### config.mk
export PLATFORM = ihp-sg13g2
export DESIGN_NAME = vic_reg_bridge
export DESIGN_NICKNAME = d
export VERILOG_FILES = /design/src/rtl/vic_pkg.sv /design/src/rtl/vic_reg_bridge.sv
export SDC_FILE = /design/constraint.sdc
export NUM_CORES = 1
export LEC_CHECK = 0
export ABC_AREA = 0
export BUFFER_PORTS_ARGS = -buffer_cell sg13g2_buf_2
export CAP_MARGIN = 20
export CORE_UTILIZATION = 45
export CTS_CLUSTER_SIZE = 5
export DETAILED_ROUTE_END_ITERATION = 8
export PLACE_DENSITY = 0.71
export SKIP_CTS_REPAIR_TIMING = 1
export SLEW_MARGIN = 20
export SYNTH_ARGS = -nofsm -noshare
export SYNTH_HDL_FRONTEND = slang
export SYNTH_SLANG_ARGS = --single-unit
### constraint.sdc
create_clock -name clk -period 1.8 [get_ports clk]
set_clock_uncertainty 0.2 [all_clocks]
set_input_delay 0.18 -clock clk [delete_from_list [all_inputs] [get_ports clk]]
set_output_delay 0.18 -clock clk [all_outputs]
set_load 0.005 [all_outputs]
### src/rtl/vic_pkg.sv
// vic_pkg: shared definitions for the VIC nibble register file and its host bridge.
//   - vic_state_e     : bridge FSM state encoding
//   - VIC_NIBBLES     : number of 4-bit registers in the register file
//   - VIC_BYTE_REGS   : number of CPU-visible byte registers
//   - vic_nibble_addr : byte index + half select -> nibble address; used by both
//                       sides so the byte/nibble mapping cannot drift apart.
package vic_pkg;

    typedef enum logic [2:0] {
        ST_IDLE    = 3'd0,
        ST_WR_LO   = 3'd1,
        ST_WR_HI   = 3'd2,
        ST_RD_LO   = 3'd3,
        ST_RD_LO_W = 3'd4,
        ST_RD_HI   = 3'd5,
        ST_RD_HI_W = 3'd6,
        ST_ACK     = 3'd7
    } vic_state_e;

    localparam int VIC_NIBBLES   = 32;
    localparam int VIC_BYTE_REGS = 16;

    // Byte register n occupies nibble 2n (bits 3:0) and nibble 2n+1 (bits 7:4).
    function automatic logic [4:0] vic_nibble_addr(input logic [3:0] byte_idx,
                                                   input logic       hi_sel);
        return {byte_idx, hi_sel};
    endfunction

endpackage

### src/rtl/vic_reg_bridge.sv
// vic_reg_bridge: turns one byte-wide CPU register access into two sequenced
// nibble accesses (low nibble first, then high nibble) on the VIC register port.
//
// Ports:
//   clk, rst          : clock (rising edge) and asynchronous active-low reset
//   i_cpu_req         : single-cycle request strobe, only honoured in IDLE
//   i_cpu_wr          : 1 = write, 0 = read
//   i_cpu_addr        : byte register index 0..15
//   i_cpu_wdata       : write byte
//   o_cpu_rdata       : last completed read byte (held until the next read ends)
//   o_cpu_ack         : one-cycle completion pulse
//   o_busy            : high whenever the FSM is not IDLE
//   o_VIC_regaddr     : nibble address
//   o_VIC_data        : write nibble
//   i_VIC_data        : read nibble, valid READ_LAT cycles after the re cycle
//   o_VIC_we/o_VIC_re : nibble write / read enables
//
// Every output is a register loaded from the next-state decode, so nothing on
// the CPU side reaches an output combinationally.
module vic_reg_bridge
    import vic_pkg::*;
#(
    parameter int READ_LAT = 1
) (
    input  logic                               clk,
    input  logic                               rst,
    input  logic                               i_cpu_req,
    input  logic                               i_cpu_wr,
    input  logic [$clog2(VIC_BYTE_REGS)-1:0]   i_cpu_addr,
    input  logic [7:0]                         i_cpu_wdata,
    output logic [7:0]                         o_cpu_rdata,
    output logic                               o_cpu_ack,
    output logic                               o_busy,
    output logic [$clog2(VIC_NIBBLES)-1:0]     o_VIC_regaddr,
    output logic [3:0]                         o_VIC_data,
    input  logic [3:0]                         i_VIC_data,
    output logic                               o_VIC_we,
    output logic                               o_VIC_re
);

    // Terminal value of the 2-bit wait counter (READ_LAT is 1..3).
    localparam logic [1:0] WAIT_LAST = 2'(READ_LAT - 1);

    vic_state_e  state_r;
    vic_state_e  next_state_s;
    logic [3:0]  addr_r;
    logic [7:0]  wdata_r;
    logic [1:0]  wait_cnt_r;
    logic [3:0]  cap_lo_r;
    logic        in_wait_s;
    logic        wait_last_s;

    // Wait-state qualifiers shared by next-state and capture logic.
    always_comb begin
        in_wait_s   = (state_r == ST_RD_LO_W) || (state_r == ST_RD_HI_W);
        wait_last_s = in_wait_s && (wait_cnt_r == WAIT_LAST);
    end

    // Next-state decode.
    always_comb begin
        next_state_s = state_r;
        case (state_r)
            ST_IDLE: begin
                if (i_cpu_req) begin
                    if (i_cpu_wr) begin
                        next_state_s = ST_WR_LO;
                    end else begin
                        next_state_s = ST_RD_LO;
                    end
                end else begin
                    next_state_s = ST_IDLE;
                end
            end
            ST_WR_LO:   next_state_s = ST_WR_HI;
            ST_WR_HI:   next_state_s = ST_ACK;
            ST_RD_LO:   next_state_s = ST_RD_LO_W;
            ST_RD_LO_W: begin
                if (wait_last_s) begin
                    next_state_s = ST_RD_HI;
                end else begin
                    next_state_s = ST_RD_LO_W;
                end
            end
            ST_RD_HI:   next_state_s = ST_RD_HI_W;
            ST_RD_HI_W: begin
                if (wait_last_s) begin
                    next_state_s = ST_ACK;
                end else begin
                    next_state_s = ST_RD_HI_W;
                end
            end
            ST_ACK:     next_state_s = ST_IDLE;
            default:    next_state_s = ST_IDLE;
        endcase
    end

    // FSM state register.
    always_ff @(posedge clk or negedge rst) begin
        if (!rst) begin
            state_r <= ST_IDLE;
        end else begin
            state_r <= next_state_s;
        end
    end

    // Request latch: address and write byte captured when a request is accepted.
    always_ff @(posedge clk or negedge rst) begin
        if (!rst) begin
            addr_r  <= 4'h0;
            wdata_r <= 8'h00;
        end else if ((state_r == ST_IDLE) && i_cpu_req) begin
            addr_r  <= i_cpu_addr;
            wdata_r <= i_cpu_wdata;
        end
    end

    // Read latency counter: cleared on entry to a wait state, counts to WAIT_LAST.
    always_ff @(posedge clk or negedge rst) begin
        if (!rst) begin
            wait_cnt_r <= 2'd0;
        end else if (in_wait_s && !wait_last_s) begin
            wait_cnt_r <= wait_cnt_r + 2'd1;
        end else begin
            wait_cnt_r <= 2'd0;
        end
    end

    // Nibble capture; the high nibble goes straight into o_cpu_rdata on ACK entry.
    always_ff @(posedge clk or negedge rst) begin
        if (!rst) begin
            cap_lo_r    <= 4'h0;
            o_cpu_rdata <= 8'h00;
        end else begin
            if ((state_r == ST_RD_LO_W) && wait_last_s) begin
                cap_lo_r <= i_VIC_data;
            end
            if ((state_r == ST_RD_HI_W) && wait_last_s) begin
                o_cpu_rdata <= {i_VIC_data, cap_lo_r};
            end
        end
    end

    // Registered control outputs decoded from the state being entered.
    always_ff @(posedge clk or negedge rst) begin
        if (!rst) begin
            o_busy    <= 1'b0;
            o_cpu_ack <= 1'b0;
            o_VIC_we  <= 1'b0;
            o_VIC_re  <= 1'b0;
        end else begin
            o_busy    <= (next_state_s != ST_IDLE);
            o_cpu_ack <= (next_state_s == ST_ACK);
            o_VIC_we  <= (next_state_s == ST_WR_LO) || (next_state_s == ST_WR_HI);
            o_VIC_re  <= (next_state_s == ST_RD_LO) || (next_state_s == ST_RD_HI);
        end
    end

    // Nibble address/data; the low-nibble states are only entered from IDLE,
    // so they take the request fields directly. Held while no enable is set.
    always_ff @(posedge clk or negedge rst) begin
        if (!rst) begin
            o_VIC_regaddr <= 5'd0;
            o_VIC_data    <= 4'h0;
        end else begin
            case (next_state_s)
                ST_WR_LO: begin
                    o_VIC_regaddr <= vic_nibble_addr(i_cpu_addr, 1'b0);
                    o_VIC_data    <= i_cpu_wdata[3:0];
                end
                ST_WR_HI: begin
                    o_VIC_regaddr <= vic_nibble_addr(addr_r, 1'b1);
                    o_VIC_data    <= wdata_r[7:4];
                end
                ST_RD_LO: begin
                    o_VIC_regaddr <= vic_nibble_addr(i_cpu_addr, 1'b0);
                end
                ST_RD_HI: begin
                    o_VIC_regaddr <= vic_nibble_addr(addr_r, 1'b1);
                end
                default: begin
                    o_VIC_regaddr <= o_VIC_regaddr;
                    o_VIC_data    <= o_VIC_data;
                end
            endcase
        end
    end

endmodule

# == Yosys cells after proc, flatten, opt, wreduce, memory -nomap -nowiden ==
# Cells that the tools add are included.
# word_totals
inputBits,20
register_bits,42
elab_cells,49
output_inout_bits,21
# classes
n_reduce_logical,16
n_mux,8
n_addsub,1
eq_ne,12
# ops
op,count
one-hot mux 3 bit (8 select lines),1
"== test 3 bit, second input constant",6
"== test 3 x 2 -> 1 bit, second input constant",4
one-hot mux 5 bit (2 select lines),1
one-hot mux 4 bit (2 select lines),1
"== test 3 x 1 -> 1 bit, second input constant",2
two-way mux 2 bit,3
logical AND 1 bit,5
nonzero test 2 bit,2
OR reduction 2 bit,2
logical NOT 3 bit,1
logical OR 1 bit,3
nonzero test 3 bit,1
"adder 2 x 1 -> 2 bit, second input constant",1
logical NOT 2 bit,1
two-way mux 1 bit,2
logical NOT 1 bit,1

# == Depth between registers and ports, before layout ==
# Gate-level depths: netlist of the first run.
# logic_depth
ltp_word,8
depth_mapped,6
depth_no_buf,4

# == Worst setup path before layout of the first run ==
# OpenSTA, ideal clock, no wires.
# synth_timing
path_type,flip-flop to flip-flop
from,register state_r[1]
to,register o_VIC_data[0]
arrival_ps,801
setup_ps,122
required_ps,1478
path_slack_ps,677
path_buffers,1
synth_period_minus_slack_ps,1123
path_stages_with_launch,6
path_cell_list,dfrbpq_1 -> nor3_2 -> nand3_1 -> buf_4 -> mux2_1 -> mux2_1
# synth_between
elab_chain_len,7
word_cells_on_any_way,17
classes_between,eq/ne (9); mux (4); reduce/logical (4)
# synth_lines
item,line_no,text
start: declaration,vic_reg_bridge.sv:44,vic_state_e state_r;
start signal: assignment,vic_reg_bridge.sv:102,state_r <= next_state_s;
== test 3 bit,"vic_reg_bridge.sv:55, vic_reg_bridge.sv:62",
logical OR 1 bit,vic_reg_bridge.sv:55,in_wait_s = (state_r == ST_RD_LO_W) || (state_r == ST_RD_HI_W);
logical AND 1 bit,vic_reg_bridge.sv:56,wait_last_s = in_wait_s && (wait_cnt_r == WAIT_LAST);
two-way mux 1 bit,"vic_reg_bridge.sv:78, vic_reg_bridge.sv:86",
one-hot mux 3 bit (8 select lines) (*),vic_reg_bridge.sv:62,case (state_r)
== test 3 x 2 -> 1 bit or == test 3 x 1 -> 1 bit (tied branches),vic_reg_bridge.sv:165,case (next_state_s)
one-hot mux 4 bit (2 select lines) or nonzero test 2 bit (tied branches),n/a,
end signal: assignment,vic_reg_bridge.sv:168,o_VIC_data <= i_cpu_wdata[3:0];
end signal: assignment,vic_reg_bridge.sv:172,o_VIC_data <= wdata_r[7:4];
end signal: assignment,vic_reg_bridge.sv:182,o_VIC_data <= o_VIC_data;
end: declaration,vic_reg_bridge.sv:35,"output logic [3:0] o_VIC_data,"
# Mark *: on every way between the ends. The rest lies on a longest branch, timed or not.
# A chain may end at the register's enable or synchronous reset.

# == Final worst setup path of the first run ==
# layout_timing
from,register state_r[0]
to,register o_cpu_rdata[7]
# layout_between
elab_chain_len,4
word_cells_on_any_way,5
classes_between,eq/ne (2); reduce/logical (3)
# layout_lines
item,line_no,text
"== test 3 bit, on equally long branches","vic_reg_bridge.sv:55, vic_reg_bridge.sv:137",
logical OR 1 bit,vic_reg_bridge.sv:55,
logical AND 1 bit,vic_reg_bridge.sv:56,
logical AND 1 bit (*),vic_reg_bridge.sv:137,if ((state_r == ST_RD_HI_W) && wait_last_s) begin
end signal: assignment,vic_reg_bridge.sv:138,"o_cpu_rdata <= {i_VIC_data, cap_lo_r};"
end: declaration,vic_reg_bridge.sv:31,"output logic [7:0] o_cpu_rdata,"
# Marks and branches as above.

==> flow_metrics.tcl, run 1 <==
set metrics [dict create \
    cts-root-buf "buf_4" \
    setup_slack_ns 0.377 \
    num_io_pins 41 \
    antenna_found_initial 0 \
    fp.dieArea_um2 13100 \
    critical_path.top_delay_family "simple AND/OR/NAND/NOR gates" \
    crit_required_ns 1.70 \
    end_kind "register" \
    final_cell_mix "buf_2, dfrbpq_1, mux2_1" \
    cp_max_fo 8 \
    clkPwrFrac_pct 12.8 \
    finalWirelength_mm 4.62 \
    post_drt_wl_per_cell_um 26.1 \
    period_needed_ns 1.42 \
    drt_pass1_iterations 2 \
    intPower_uw 2320 \
    seq_area_um2 1860 \
    worstReg2RegStart "state_r[0]" \
    p_sw_share_pct 19.9 \
    max_slew.worst_pin.slew_ns 0.459 \
    post-place-ws_ns 0.396 \
    hold_ws_ns 0.0446 \
    reg2reg_slack_ns 0.38 \
    grt_pass1_vias 1072 \
    timing.rr.end "o_cpu_rdata[7]" \
    comb_power_share_pct 25.3 \
    finalNetCount 197 \
    clk_latency_ns 0.22 \
    dp_hpwl_mm 3.44 \
    maxCapViolCount 0 \
    grt_usage_pct 5.08 \
    synth_xor_area_share_pct 1.02 \
    die_w_um 114 \
    ctsHtreeMaxLevel 3 \
    whs_path_depth 3 \
    hold_violations 0 \
    min_path_type "in -> reg" \
    setup_viol 0 \
    power.switching_uw 579 \
    relSlewSlack_pct 81.7 \
    rsz0062_at_grt "false" \
    coreArea_um2 5950 \
    critical-path-max-stage-delay_ns 0.41 \
    cts_buffers 9 \
    path_class "reg -> reg" \
    syn-instance-count 109 \
    finalPower_uw 2900 \
    finalWeightedCongestion 0.487 \
    synth_comb_area_leader "multiplexers" \
    synthesis.nets 129 \
    synth_warnings 1 \
    final_common_cell "buf_2" \
    postRouteAntennaNets 0 \
    fmax_mhz 703 \
    die_h_um 114 \
    start_util_pct 47.6 \
    setup_tns_ns 0 \
    path_clk_slew_ns 0.04 \
    finalCritPeriodShare_pct 79.0 \
    seqPwrFrac_pct 62.0 \
    synth_area_per_cell_um2 26.0 \
    outcome "finished clean" \
    grt_max_degree 9 \
    leakage_uw 0.176 \
    r2r_cells 4 \
    cts.sinks 38 \
    synth-simple-area-share_pct 7.36 \
    final-max-slew-violation-count 0 \
    synth_compound_area_share_pct 1.98 \
    start_kind "register" \
    num_antenna_cells 0 \
    multiInputGateArea_um2 875 \
    grt-ovfl-total 0 \
    drive_gt1_share_pct 28.8 \
    vias 1021 \
    power_density_nw_per_um2 817 \
    tritoncts "built" \
    synth_seq_cells 38 \
    ys_seq_area_share_pct 65.7 \
    crit_path_cell_trace "buf_1, nor2b_1, nand3_1, mux2_1" \
    port_buffers 40 \
    synth.mux.area_fraction_pct 20.5 \
    num-fill-cells 296 \
    synth_cell_type_count 21 \
    crit_buf_inv 1 \
    ir_worst_vdd_mv 10.9 \
    syn_to_final_growth_pct 25.4 \
    crit_arrival_ns 1.32 \
    min_to "o_VIC_data[0]" \
    min-delay-start "i_cpu_wdata[0]" \
    drv_fanout 0 \
    cp_slowest_cell "nand3_1" \
    nWellTaps 0 \
    via_per_inst 5.77 \
    drt-initial-drc-count 40 \
    synth_area_um2 2830 \
    drc 0 \
    rows 20 \
    cts_max_path_buffers 2 \
    grt_pass1_wl_mm 6.90 \
]
==> power groups by stage <==
stage | clock (µW) | combinational (µW) | sequential (µW)
2_1_floorplan | 0 | 489 | 1790
3_3_place_gp | 0 | 706 | 1800
3_5_place_dp | 0 | 727 | 1810
4_1_cts | 383 | 728 | 1810
5_1_grt | 411 | 810 | 1830
6_report | 370 | 734 | 1800
==> through the flow <==
| stage | instances | utilization (%) | cell area [µm²] |
|---|---|---|---|
| 2_1_floorplan | 109 | - | 2830 |
| 6_report | 177 | 59.7 | 3550 |
| 4_1_cts | 162 | 55.6 | 3310 |
| 5_1_grt | 177 | 59.7 | 3550 |
| 3_3_place_gp | 151 | 53.2 | 3170 |
| 3_5_place_dp | 151 | 53.2 | 3170 |
==> routing by layer <==
layer   vias up  track usage (%)  wire (µm)
Metal1      544                -          -
Metal5        -                0          0
Metal3        2             7.65       2000
Metal2      475             13.3       2620
Metal4        0                0          4
==> cells in the mapped netlist (all sizes together) <==
cell / n / area (µm²)
nor2b: 3 / 27.2
nor3: 4 / 43.5
nand3: 4 / 36.3
nand3b: 1 / 12.7
mux2: 32 / 581
dfrbpq: 38 / 1860
buf: 6 / 87.1
o21ai: 3 / 27.2
a21oi: 2 / 18.1
nor2: 5 / 36.3
xnor2: 2 / 29.0
inv: 2 / 10.9
a22oi: 1 / 10.8
and2: 1 / 9.07
nand2b: 2 / 18.1
nand2: 3 / 25.4
==> area by class of cell <==
type                            count  share of cell area, %
Sequential cell                    38                   52.4
Multi-Input combinational cell     63                   24.6
Clock inverter                      2                  0.306
Inverter                            2                  0.306
Timing Repair Buffer               63                   18.7
Clock buffer                        9                   3.68
==> flip-flops by register name, indices dropped and copies added, names as in the netlist <==
signal         count
addr_r             4
cap_lo_r           4
o_VIC_data         4
o_VIC_re           1
o_VIC_regaddr      5
o_VIC_we           1
o_busy             1
o_cpu_ack          1
o_cpu_rdata        8
state_r            3
wait_cnt_r         2
wdata_r            4
==> cell families after synthesis <==
| group | Yosys count |
|---|---|
| AOI/OAI and AO/OA | 6 |
| xor gates and xnor gates | 2 |
| and+or+nand+nor | 23 |
| DFF | 38 |
| buffers and inverters | 8 |
| muxes | 32 |
==> worst reg2reg max path: stages, from the launching register on <==
cell and delay [ns]:
dfrbpq_1 0.21, buf_1 0.15, nor2b_1 0.11, nand3_1 0.41
mux2_1 0.23
==> worst max path at each step <==
stage,start,endpoint,slack [ns],cells past startpoint
floorplan,state_r[1],o_VIC_data[0],0.68,5
global placement,state_r[0],o_cpu_rdata[2],0.46,4
detailed placement,state_r[0],o_cpu_rdata[7],0.40,4
CTS,state_r[0],o_cpu_rdata[7],0.37,4
global route,state_r[0],o_cpu_rdata[7],0.27,4
finish,state_r[0],o_cpu_rdata[7],0.38,4
Power figures use the tool's default switching activity.
==> inputs of run 2 (changes only) <==
--- a/config.mk
+++ b/config.mk
@@ -11,7 +11,7 @@
 export CORE_UTILIZATION = 45
 export CTS_CLUSTER_SIZE = 5
 export DETAILED_ROUTE_END_ITERATION = 8
-export PLACE_DENSITY = 0.71
+export PLACE_DENSITY = 0.73
 export SKIP_CTS_REPAIR_TIMING = 1
 export SLEW_MARGIN = 20
 export SYNTH_ARGS = -nofsm -noshare
==> constraint.sdc (replaced) <==
create_clock -name clk -period 1.2 [get_ports clk]
set_clock_uncertainty 0.2 [all_clocks]
set_input_delay 0.12 -clock clk [delete_from_list [all_inputs] [get_ports clk]]
set_output_delay 0.12 -clock clk [all_outputs]
set_load 0.005 [all_outputs]
==> run 2 against run 1 <==
Global-route usage up 0.14 points; utilization up 2.6 points; die area unchanged; count of clock-buffer cells in the layout stayed put; critical endpoint is now o_VIC_data[2]; sequential power increased by 50%.
==> flow_metrics.tcl, run 2 (synthesis gave the netlist of run 1 again) <==
set metrics [dict create \
    crit_arrival_ns 1.08 \
    die_h_um 114 \
    num_io_pins 41 \
    path_clk_slew_ns 0.04 \
    maxCapViolCount 0 \
    drt_pass1_iterations 4 \
    drc 0 \
    crit_top_cell "mux2_1" \
    drt-initial-drc-count 62 \
    nWellTaps 0 \
    syn_to_final_growth_pct 30.9 \
    period_needed_ns 1.18 \
    tritoncts "built" \
    final_cell_mix "buf_2, dfrbpq_1, mux2_1" \
    antenna_found_initial 0 \
    grt_pass1_vias 1108 \
    hold_ws_ns 0.00474 \
    finalPower_uw 4470 \
    grt_usage_pct 5.22 \
    clk_latency_ns 0.22 \
    port_buffers 40 \
    critical-path-max-stage-delay_ns 0.19 \
    utilization_pct 62.3 \
    outcome "finished clean" \
    cts_buffers 9 \
    finalWeightedCongestion 0.486 \
    vias 1092 \
    dp_hpwl_mm 3.64 \
    cp_slowest_cell "dfrbpq_2" \
    relSlewSlack_pct 91.4 \
    seq_area_um2 1870 \
    start_kind "register" \
    die_w_um 114 \
    crit_required_ns 1.10 \
    fp.dieArea_um2 13100 \
    setup_viol 0 \
    min_path_type "in -> reg" \
    grt_max_degree 9 \
    top_regs "o_cpu_rdata x8, o_VIC_regaddr x5" \
    finalNetCount 210 \
    ctsHtreeMaxLevel 3 \
    cts_max_path_buffers 2 \
    final-max-slew-violation-count 0 \
    leakage_uw 0.168 \
    num-fill-cells 288 \
    largest-register "o_cpu_rdata" \
    cts.sinks 38 \
    ir_worst_vdd_mv 8.21 \
    fmax_mhz 849 \
    cts-root-buf "buf_4" \
    via_per_inst 5.75 \
    hold_violations 0 \
    num_antenna_cells 0 \
    drive_gt1_share_pct 32.6 \
    drv_fanout 0 \
    finalCritPeriodShare_pct 98.1 \
    finalWirelength_mm 5.01 \
    grt_pass1_wl_mm 7.15 \
    multiInputGateArea_um2 882 \
    end_kind "register" \
    power_density_nw_per_um2 1200 \
    cp_max_fo 5 \
    start_util_pct 47.6 \
    coreArea_um2 5950 \
    post_drt_wl_per_cell_um 26.4 \
    largest_reg_flops 8 \
    path_class "reg -> reg" \
    max_slew.worst_pin.slew_ns 0.217 \
    postRouteAntennaNets 0 \
    rows 20 \
    final_common_cell "buf_2" \
    crit_path_cell_trace "nor3_2, nand3_1, buf_2, mux2_1, mux2_1" \
    grt-ovfl-total 0 \
]
-- run 2: changes by cell type in the layout (fill, tap and decap cells not counted), sizes merged --
| cell | change |
|---|---|
| dlygate4sd3 | +2 |
| buf | +11 |
-- run 2: report_power, final --
group	switching (µW)	internal (µW)
Clock	276	279
Sequential	187	2520
Combinational	447	763
-- run 2: routing by layer --
layer	part of all wire, %	vias up	wire length, µm	GRT usage, %
Metal4	1.0	0	50	0
Metal3	42	12	2080	8.41
Metal1	-	578	-	-
Metal5	0	-	0	0
Metal2	57	502	2880	13.0
-- run 2: critical path, delay by kind of cell (launching register included) --
family                 cells  cell delay (ns)
muxes                      2             0.25
DFF                        1             0.19
buffers and inverters      1             0.13
and+or+nand+nor            2             0.28
-- run 2: cell type report --
type | instances | area share, %
flip-flops and latches | 38 | 50.3
multi-input cells | 63 | 23.8
repair buffers | 76 | 21.9
clock inverters | 2 | 0.293
clock buffers | 9 | 3.52
inverters | 2 | 0.293
-- run 2: metrics by stage --
step	TNS, ns	instance area [µm²]	setup WS (ns)	std cells
6_report	0	3710	0.0228	190
5_1_grt	-0.234	3710	-0.0611	190
4_1_cts	-0.0368	3380	-0.0109	170
3_5_place_dp	0	3240	0.00342	159
3_3_place_gp	0	3240	0.0456	159
2_1_floorplan	0	2830	0.0771	109
-- run 2: final timing paths --
path,startpoint,to,slack [ns],depth (start not counted)
worst max-delay path,state_r[2],o_VIC_data[2],0.02,5
worst min-delay path,i_cpu_wdata[3],o_VIC_data[3],0.005,3
worst max register to register,state_r[2],o_VIC_data[2],0.02,5
worst min register to register,wait_cnt_r[0],wait_cnt_r[0],0.10,1
max in group asynchronous,rst,o_cpu_rdata[2],0.61,2
min in group asynchronous,rst,wdata_r[6],0.06,2
==> inputs of run 3 (changes only) <==
--- a/config.mk
+++ b/config.mk
@@ -8,10 +8,12 @@
 export ABC_AREA = 0
 export BUFFER_PORTS_ARGS = -buffer_cell sg13g2_buf_2
 export CAP_MARGIN = 20
-export CORE_UTILIZATION = 45
+export CELL_PAD_IN_SITES_DETAIL_PLACEMENT = 1
+export CELL_PAD_IN_SITES_GLOBAL_PLACEMENT = 2
+export CORE_UTILIZATION = 34
 export CTS_CLUSTER_SIZE = 5
 export DETAILED_ROUTE_END_ITERATION = 8
-export PLACE_DENSITY = 0.73
+export PLACE_DENSITY = 0.8
 export SKIP_CTS_REPAIR_TIMING = 1
 export SLEW_MARGIN = 20
 export SYNTH_ARGS = -nofsm -noshare
==> run 3 against run 2 <==
The flow now finishes with violations (negative hold slack); utilization shrank 15 points; fmax up 4.3%; power barely moved; sequential power hardly changed; largest power group unchanged.
==> flow_metrics.tcl, run 3 (synthesis gave the netlist of run 1 again) <==
set metrics [dict create \
    max_slew.worst_pin.slew_ns 0.225 \
    hold_violations 1 \
    cts.sinks 38 \
    cts-root-buf "buf_4" \
    num_antenna_cells 0 \
    cts_max_path_buffers 2 \
    setup_viol 0 \
    coreArea_um2 7890 \
    comb_power_share_pct 27.5 \
    hold_ws_ns -0.00453 \
    p_sw_share_pct 20.2 \
    start_kind "register" \
    grt-ovfl-total 0 \
    drv_fanout 0 \
    final-max-slew-violation-count 0 \
    drc 0 \
    drive_gt1_share_pct 33.2 \
    dp_hpwl_mm 3.85 \
    whs_path_depth 3 \
    finalCritPeriodShare_pct 94.1 \
    path_class "reg -> reg" \
    relSlewSlack_pct 91.0 \
    vias 1045 \
    syn_to_final_growth_pct 31.7 \
    min_path_type "in -> reg" \
    num_io_pins 41 \
    die_h_um 126 \
    clk_latency_ns 0.22 \
    postRouteAntennaNets 0 \
    leakage_uw 0.270 \
    path_clk_slew_ns 0.04 \
    grt_pass1_vias 1140 \
    crit_required_ns 1.10 \
    antenna_found_initial 0 \
    ctsHtreeMaxLevel 3 \
    end_kind "register" \
    layout.cells.non_filler 190 \
    clkPwrFrac_pct 12.4 \
    finalWirelength_mm 5.19 \
    final_cell_mix "buf_2, dfrbpq_1, mux2_1" \
    seqPwrFrac_pct 60.0 \
    maxCapViolCount 0 \
    fp.dieArea_um2 16000 \
    drt_pass1_iterations 3 \
    tritoncts "built" \
    drt-initial-drc-count 50 \
    grt_usage_pct 4.62 \
    intPower_uw 3570 \
    fmax_mhz 886 \
    cp.depth 5 \
    r2r_cells 5 \
    cp_slowest_cell "dfrbpq_1" \
    finalWeightedCongestion 0.520 \
    port_buffers 40 \
    cp_max_fo 8 \
    power.switching_uw 905 \
    via_per_inst 5.50 \
    critical-path-max-stage-delay_ns 0.19 \
    nWellTaps 0 \
    final_common_cell "buf_2" \
    die_w_um 126 \
    power_density_nw_per_um2 1200 \
    crit_path_cell_trace "buf_2, nor2b_2, nand3_1, buf_4, mux2_1" \
    outcome "finished, violations left" \
    cts_buffers 9 \
    crit_buf_inv 2 \
    post_drt_wl_per_cell_um 27.3 \
    finalNetCount 210 \
    finalPower_uw 4470 \
    ir_worst_vdd_mv 10.5 \
    start_util_pct 35.9 \
    top_regs "o_cpu_rdata x8, o_VIC_regaddr x5" \
    grt_pass1_wl_mm 7.78 \
    dp.cells 160 \
    crit_arrival_ns 1.02 \
    critical_path.top_delay_family "buffers and inverters" \
    largest_reg_flops 8 \
    violations "negative hold slack" \
    period_needed_ns 1.13 \
    rows 23 \
    grt_max_degree 9 \
    largest-register "o_cpu_rdata" \
]
## run 3: cell types whose count changed in the layout (fill, tap and decap cells not counted), sizes merged
cell	delta
buf	-1
dlygate4sd3	+1
## run 3: worst register-to-register path, delay by kind of cell (launching register included)
| kind | cells | stage delay, ns |
|---|---|---|
| buf+inv | 2 | 0.24 |
| simple gates | 2 | 0.22 |
| flops | 1 | 0.19 |
| mux | 1 | 0.15 |
## run 3: final cells by class
type	instances	area, µm²
clock buffers	9	131
clock inverters	2	10.9
fillers	505	4150
inverters	2	10.9
multi-input cells	63	882
flip-flops and latches	38	1860
repair buffers	76	836
## run 3: metrics by stage
step	setup WS (ns)	util [%]	TNS, ns	cell area, µm²
4_1_cts	-0.0174	43.1	-0.0370	3400
5_1_grt	-0.00608	47.3	-0.00623	3730
3_5_place_dp	0.00295	41.3	0	3260
2_1_floorplan	0.0771	-	0	2830
3_3_place_gp	0.0249	41.3	0	3260
6_report	0.0711	47.3	0	3730
## run 3: routing by layer
| layer | up-vias | global-route usage (%) | wire, µm |
|---|---|---|---|
| Metal5 | - | 0 | 0 |
| Metal4 | 0 | 0 | 7 |
| Metal3 | 2 | 6.69 | 2000 |
| Metal2 | 472 | 12.5 | 3180 |
| Metal1 | 571 | - | - |
## run 3: path summary, 6_finish.rpt
check | slack, ns | end | start
min in group asynchronous | 0.29 | addr_r[3] | rst
max in group asynchronous | 0.21 | o_VIC_data[3] | rst
worst max-delay path | 0.07 | o_cpu_rdata[7] | state_r[1]
worst min register to register | 0.09 | wait_cnt_r[0] | wait_cnt_r[0]
worst min-delay path | -0.005 | o_VIC_data[1] | i_cpu_wdata[1]
worst max register to register | 0.07 | o_cpu_rdata[7] | state_r[1]
## run 3: power groups by stage
stage	combinational (µW)	clock [µW]	sequential, µW
detailed placement	1170	0	2700
finish	1230	555	2680
global placement	1130	0	2700
global route	1360	614	2730
CTS	1170	567	2690
floorplan	733	0	2680
